### src/rtl/pio_arb_pkg.sv
// Shared types and constants for the hex-display PIO arbiter.
// Optional host pre-emption is selected with the ARB_HOST_PREEMPT_EN macro in the top.
package pio_arb_pkg;

    typedef logic [0:0] arb_state_t;

    localparam arb_state_t ARB_IDLE = 1'b0;
    localparam arb_state_t ARB_HOLD = 1'b1;

    localparam int unsigned NUM_REQ_MIN = 2;
    localparam int unsigned NUM_REQ_MAX = 4;

    function automatic int unsigned owner_w(input int unsigned n);
        return (n > 1) ? $clog2(n) : 1;
    endfunction

endpackage

### src/rtl/pio_rr_picker.sv
// Combinational round-robin picker: first valid requester scanning upward from ptr with wrap.
module pio_rr_picker #(
    parameter int unsigned NUM_REQ = 2
) (
    input  logic [NUM_REQ-1:0]         req,
    input  logic [$clog2(NUM_REQ)-1:0] ptr,
    output logic [NUM_REQ-1:0]         gnt,
    output logic [$clog2(NUM_REQ)-1:0] idx,
    output logic                       any
);

    localparam int unsigned IW = $clog2(NUM_REQ);

    int unsigned cand;

    // Scan from the far end so the candidate closest to ptr is written last and wins.
    always_comb begin
        gnt  = '0;
        idx  = '0;
        any  = 1'b0;
        cand = 0;
        for (int k = int'(NUM_REQ) - 1; k >= 0; k--) begin
            cand = (32'(ptr) + 32'(k)) % NUM_REQ;
            if (req[cand]) begin
                gnt       = '0;
                gnt[cand] = 1'b1;
                idx       = IW'(cand);
                any       = 1'b1;
            end
        end
    end

endmodule

### src/rtl/pio_display_arbiter.sv
// Round-robin arbiter with minimum ownership hold for the 32-bit hexport display.
// Define ARB_HOST_PREEMPT_EN to let requester 0 take over the display during another owner's hold.
module pio_display_arbiter
    import pio_arb_pkg::*;
#(
    parameter int unsigned NUM_REQ     = 2,
    parameter int unsigned DATA_W      = 32,
    parameter int unsigned HOLD_CYCLES = 50000000
) (
    input  logic                        clk,
    input  logic                        reset,
    input  logic [NUM_REQ-1:0]          req_valid,
    input  logic [NUM_REQ*DATA_W-1:0]   req_data,
    output logic [NUM_REQ-1:0]          req_ready,
    output logic [DATA_W-1:0]           disp_out,
    output logic [$clog2(NUM_REQ)-1:0]  owner_id,
    output logic                        owner_valid
);

    localparam int unsigned OW = owner_w(NUM_REQ);
    localparam int unsigned CW = $clog2(HOLD_CYCLES + 1);

    if (NUM_REQ < NUM_REQ_MIN || NUM_REQ > NUM_REQ_MAX) begin : g_bad_num_req
        $error("pio_display_arbiter: NUM_REQ out of range");
    end

    arb_state_t          state_q;
    logic [OW-1:0]       rr_q;
    logic [OW-1:0]       owner_q;
    logic [CW-1:0]       cnt_q;
    logic [DATA_W-1:0]   disp_q;

    logic [NUM_REQ-1:0]  pick_gnt;
    logic [OW-1:0]       pick_idx;
    logic                pick_any;
    logic                preempt;
    logic                xfer;
    logic [OW-1:0]       xfer_idx;
    logic [DATA_W-1:0]   sel_data;

    pio_rr_picker #(
        .NUM_REQ (NUM_REQ)
    ) u_picker (
        .req (req_valid),
        .ptr (rr_q),
        .gnt (pick_gnt),
        .idx (pick_idx),
        .any (pick_any)
    );

`ifdef ARB_HOST_PREEMPT_EN
    assign preempt = (state_q == ARB_HOLD) && (owner_q != '0) && req_valid[0] && !reset;
`else
    assign preempt = 1'b0;
`endif

    // Reset gates ready so no handshake can complete while state is being cleared.
    always_comb begin
        req_ready = '0;
        if (!reset) begin
            if (state_q == ARB_IDLE) begin
                req_ready = pick_any ? pick_gnt : '0;
            end else if (preempt) begin
                req_ready[0] = 1'b1;
            end else if (cnt_q != '0) begin
                req_ready[owner_q] = 1'b1;
            end
        end
    end

    always_comb begin
        xfer     = |(req_valid & req_ready);
        xfer_idx = owner_q;
        if (state_q == ARB_IDLE) begin
            xfer_idx = pick_idx;
        end else if (preempt) begin
            xfer_idx = '0;
        end
        sel_data = '0;
        for (int i = 0; i < int'(NUM_REQ); i++) begin
            if (xfer_idx == OW'(i)) begin
                sel_data = req_data[i*DATA_W +: DATA_W];
            end
        end
    end

    always_ff @(posedge clk) begin
        if (reset) begin
            state_q <= ARB_IDLE;
            rr_q    <= '0;
            owner_q <= '0;
            cnt_q   <= '0;
            disp_q  <= '0;
        end else if (state_q == ARB_IDLE) begin
            if (xfer) begin
                disp_q  <= sel_data;
                owner_q <= xfer_idx;
                rr_q    <= OW'((32'(xfer_idx) + 32'd1) % NUM_REQ);
                cnt_q   <= CW'(HOLD_CYCLES - 1);
                state_q <= ARB_HOLD;
            end
        end else if (preempt) begin
            disp_q  <= sel_data;
            owner_q <= '0;
            rr_q    <= OW'(1);
            cnt_q   <= CW'(HOLD_CYCLES - 1);
        end else begin
            // Owner updates refresh the display but never extend the hold.
            if (xfer) begin
                disp_q <= sel_data;
            end
            if (cnt_q == '0) begin
                state_q <= ARB_IDLE;
            end else begin
                cnt_q <= cnt_q - 1'b1;
            end
        end
    end

    assign disp_out    = disp_q;
    assign owner_id    = owner_q;
    assign owner_valid = (state_q == ARB_HOLD);

endmodule
### config.mk
export PLATFORM = ihp-sg13g2
export DESIGN_NAME = pio_display_arbiter
export DESIGN_NICKNAME = d
export VERILOG_FILES = /design/src/rtl/pio_arb_pkg.sv /design/src/rtl/pio_rr_picker.sv /design/src/rtl/pio_display_arbiter.sv
export SDC_FILE = /design/constraint.sdc
export NUM_CORES = 1
export LEC_CHECK = 0
export ABC_AREA = 1
export BUFFER_PORTS_ARGS = -buffer_cell sg13g2_buf_1
export CORE_UTILIZATION = 30
export CTS_CLUSTER_DIAMETER = 100
export DETAILED_ROUTE_END_ITERATION = 7
export PLACE_DENSITY_LB_ADDON = 0.12
export SKIP_LAST_GASP = 1
export SLEW_MARGIN = 10
export SYNTH_ARGS = -nofsm -noshare
export SYNTH_HDL_FRONTEND = slang
export SYNTH_SLANG_ARGS = --single-unit
### constraint.sdc
create_clock -name clk -period 5.3 [get_ports clk]
set_input_delay 0.795 -clock clk [delete_from_list [all_inputs] [get_ports clk]]
set_output_delay 0.795 -clock clk [all_outputs]
set_load 0.02 [all_outputs]
== Word-level counts from Yosys, hierarchy flattened ==
Cells that the tools add are included.
Word-level totals
  output and inout port bits: 36
  logic and storage cells: 58
  register bits: 61
  input bits: 68
Operators by class
  bitwise gates (word level): 2
  $add $sub $neg: 3
  order comparisons: 6
  multiplexer cells: 32
  equal/unequal tests: 1
  reductions and logical operators: 9
Operator list (number)
  $mux W26: 3
  $mux W32: 1
  $logic_not A26 Y1: 1
  $reduce_bool A26 Y1: 1
  $sub A26 B1 Y26 const B: 1
  $mux W1: 19
  $mux W2: 6
  $lt A1 B2 Y1 const B: 3
  $reduce_and A2 Y1: 2
  $demux W1 S1: 3
  $ge A1 B1 Y1 const B: 3
  $logic_and A1 B1 Y1: 3
  $add A1 B1 Y1 const B: 2
  $and A2 B2 Y2: 1
  $ne A2 B2 Y1 const B: 1
  $reduce_bool A2 Y1: 1
  $reduce_or A2 Y1: 1
  $not A1 Y1: 1

== Logic depth before layout (Yosys ltp) ==
  depth in word-level cells: 14
  mapped depth: 17
  mapped depth without buffers: 16

== Hierarchy ==
From an unflattened synthesis, not the netlist that was laid out.
Second synthesis, totals
  cells, all modules: 397
  area, all modules: 5927.6 um^2
By module, submodules not included
  pio_display_arbiter: sequential area each 2988.3 um^2, instances 1, cells an instance 390, area an instance 5855.1 um^2
  pio_rr_picker: sequential area each 0.0 um^2, instances 1, cells an instance 7, area an instance 72.6 um^2

== Worst setup path before layout ==
No wires, ideal clock.
  path kind: register to output
  start: register cnt_q[0]
  end: output port req_ready[0]
  data arrival time: 1.663 ns
  slack: 2.842 ns
  stages on the path, launching flop included: 12
  path buffers: 0
  data required time: 4.505 ns
  path through: dfrbpq_1 > nor2_2 > nand3_1 > nor3_2 > nand3_1 > nor3_2 > nand3_1 > nor3_2 > nand3_1 > nand2_2 > nand2_1 > and2_1
On the way
  cells in the longest elaborated chain, start to end: 4
Ends and longest elaborated chain
  from (decl): line pio_display_arbiter.sv:30  | logic [CW-1:0] cnt_q;
  from (signal assigned): line pio_display_arbiter.sv:99  | cnt_q <= CW'(HOLD_CYCLES - 1);
  from (signal assigned): line pio_display_arbiter.sv:106  | cnt_q <= CW'(HOLD_CYCLES - 1);
  from (signal assigned): line pio_display_arbiter.sv:115  | cnt_q <= cnt_q - 1'b1;
  $reduce_bool A26 Y1: line pio_display_arbiter.sv:65  | end else if (cnt_q != '0) begin
  $mux W2: line pio_display_arbiter.sv:65
  $mux W2: line pio_display_arbiter.sv:61  | if (state_q == ARB_IDLE) begin
  $mux W2: line pio_display_arbiter.sv:60  | if (!reset) begin
  to (decl): line pio_display_arbiter.sv:14  | output logic [NUM_REQ-1:0] req_ready,
Every way passes these cells.

== Worst setup path after layout ==
Same ends and word-level chain as after synthesis.

==> metrics <==
startpoint types=register; clock skew=0.003447 ns; number of I/O pins=between 100 and 150; ys flop type=dfrbpq_1; post-synthesis cell area=approximately 0.0059 mm2; Global Route Usage Sum=0.05556; max-fanout violation count=1; clock network fraction of total power=0.403; Crit. Startpoint=cnt_q[0]$_SDFFE_PP0P_; HP Class=register to register; initial antenna violation count=0; Yosys top cell by area=dfrbpq_1; register area share after synthesis=0.5090; Initial Util=0.3100; PwrDens=between 150 and 200 mW/mm2; Tapcells=0; Required @ worst endpoint=4.51 ns; top-count cell post-synth=o21ai_1; status=finished with violations; pre-CTS setup slack=between 2 and 2.5 ns; minimum clock period=3.163 ns; Avg Inst Size Synth=~15 um2; failing checks=fanout limit; CTS tree=done; sequential power share=0.465; Slew @ Worst Pin=0.3398 ns; R2R Setup Slk=roughly 2.3 ns; fin crit share=0.5968; final setup violation count=0; nets@finish=around 650; pin count of the biggest net entering global routing=17; Synth top area share=0.5090; crit path to=req_ready[0]; PortBufs=103; DRT iter0 DRCs=roughly 150; # DRC=0; ANT nets after route=0; RSZ-0062 raised after global routing=false; top post-synthesis cells by count=80 x o21ai_1, 67 x a21oi_1, 61 x dfrbpq_1; type of the worst setup path=register to output port; Avg WL per Cell=21.15 um; row count=36; TritonCTS Sinks=around 60; RR Endpoint=disp_out[29]$_SDFFE_PP0P_; final hold violations=0; sw frac=0.2085; Worst setup EP type=output port; reg2reg start=cnt_q[0]$_SDFFE_PP0P_; share of cells above drive strength 1=0.04467; Reg2Reg Depth=18; maximum VDD drop=about 5400 uV; Post-CTS Setup Bufs=0; full die area=~0.03 mm2; Static Leak=0.7277 uW; Yosys warnings=1; Clock Latency Late Sink=just under 0.3 ns; Die X=approximately 170 um; clk buf depth=2; main area contributors after synthesis=dfrbpq_1 51%, o21ai_1 12%, a21oi_1 10%; clk slew on worst S/H paths=0.03 ns; Final Worst Setup Slack=2.137 ns; vias in the first global route=about 3200; Comb pwr share=0.132; Fillers=~1200; cell-internal power=between 1000 and 1500 uW; TNS Setup=0 ns; GPL Wtd Cong=0.5588; H-tree Lvls=4; maxcap violations=0; final count of pins violating max slew=0; Num CTS Buffers=17; post-CTS sizing=0; Multi-input gate area=approximately 0.0025 mm2; chip height=174.9 um; Netlist cell types=25; Congestion Overflow GR=0; DP HPWL=slightly below 10 mm; n_diodes=0; synthesized flop and latch total=a little over 60; CTS Hold Bufs=0; total core area=0.01894 mm2; DRT Wirelength=around 12 mm; Sequential Area=0.002988 mm2; CTS root buf=buf_8; first-pass GRT wire length=slightly below 20 mm; drt first pass iters=4; critical path fanouts, max=8; Psw=321.3 uW; fmax=roughly 320 MHz; vias per inst=about 5.2; worst rel slew slack=0.8645; Gate Count Post-Synth=between 300 and 400; Worst EP arrival=roughly 2.4 ns; via count=between 3000 and 4000; Syn-to-layout area delta=33.78%
[critical path: stages (launching register included)]
cell and delay, ns:
dfrbpq_1 0.20, nor2_2 0.10, nand3_1 0.19, nor3_2 0.16, nand3_1 0.23, nor3_2 0.20
nand3_1 0.27, nor3_2 0.17, nand3_1 0.14, nand2_2 0.13, nand2_1 0.09, and2_1 0.09
buf_1 0.11
[area by class of cell]
cell class                      instances  area share
Clock buffer                           17     0.09540
Tie cell                               61     0.05636
Multi-Input combinational cell        272      0.3174
Clock inverter                          3    0.002079
Sequential cell                        61      0.3805
Timing Repair Buffer                  137      0.1266
Inverter                               31     0.02171
[worst min-delay path by stage]
stage	from	end	cells after the start
after detailed placement	cnt_q[23]$_SDFFE_PP0P_	cnt_q[23]$_SDFFE_PP0P_	2
after CTS	cnt_q[23]$_SDFFE_PP0P_	cnt_q[23]$_SDFFE_PP0P_	2
after global placement	cnt_q[25]$_SDFFE_PP0P_	cnt_q[25]$_SDFFE_PP0P_	2
after floorplan	rr_q$_SDFFE_PP0P_	rr_q$_SDFFE_PP0P_	2
final	cnt_q[23]$_SDFFE_PP0P_	cnt_q[23]$_SDFFE_PP0P_	2
after global routing	cnt_q[24]$_SDFFE_PP0P_	cnt_q[24]$_SDFFE_PP0P_	2
[through the flow]
step	area [um2]	cells	total power, uW	hold slack, ns	util
2_1_floorplan	6307	449	864.9	0.2782	-
3_3_place_gp	7089	562	927.4	0.2994	0.3742
3_5_place_dp	7089	562	927.5	0.2994	0.3742
4_1_cts	7855	582	1557	0.3069	0.4147
5_1_grt	7855	582	1606	0.3300	0.4147
6_report	7855	582	1541	0.3011	0.4147
[layout by cell type (no fill, tap or decap), types with 12 or more instances in the layout]
cell type,count
buf_16,16
buf_1,137
inv_1,33
dfrbpq_1,61
nor2_1,12
tiehi,61
nand2_1,27
a21oi_1,67
nand2b_1,35
o21ai_1,80
nand3_1,20
[state kept, by name, summed over array words and instances, names as in the netlist]
signal	flops
rr_q	1
cnt_q	26
owner_valid	1
disp_out	32
owner_id	1
[routing by layer]
| metal | wire [um] | GRT usage |
|---|---|---|
| Metal2 | 6542 | 0.1324 |
| Metal3 | 5671 | 0.09379 |
| Metal4 | 96 | 0 |
| Metal5 | 0 | 0 |
[kinds of logic after synthesis]
family	Yosys count	share of synthesized area
compound gates	154	0.2429
xor+xnor	6	0.01483
buf+inv	55	0.06520
flops	61	0.5090
other cells	1	0.001236
simple gates	112	0.1669
[power groups by stage]
stage	logic (uW)	registers (uW)	clock network, uW
5_1_grt	231	722	653
2_1_floorplan	133	731	0
4_1_cts	206	718	633
6_report	203	717	621
3_5_place_dp	205	723	0
3_3_place_gp	204	723	0
Note: power is estimated with default switching activity, not from simulation.
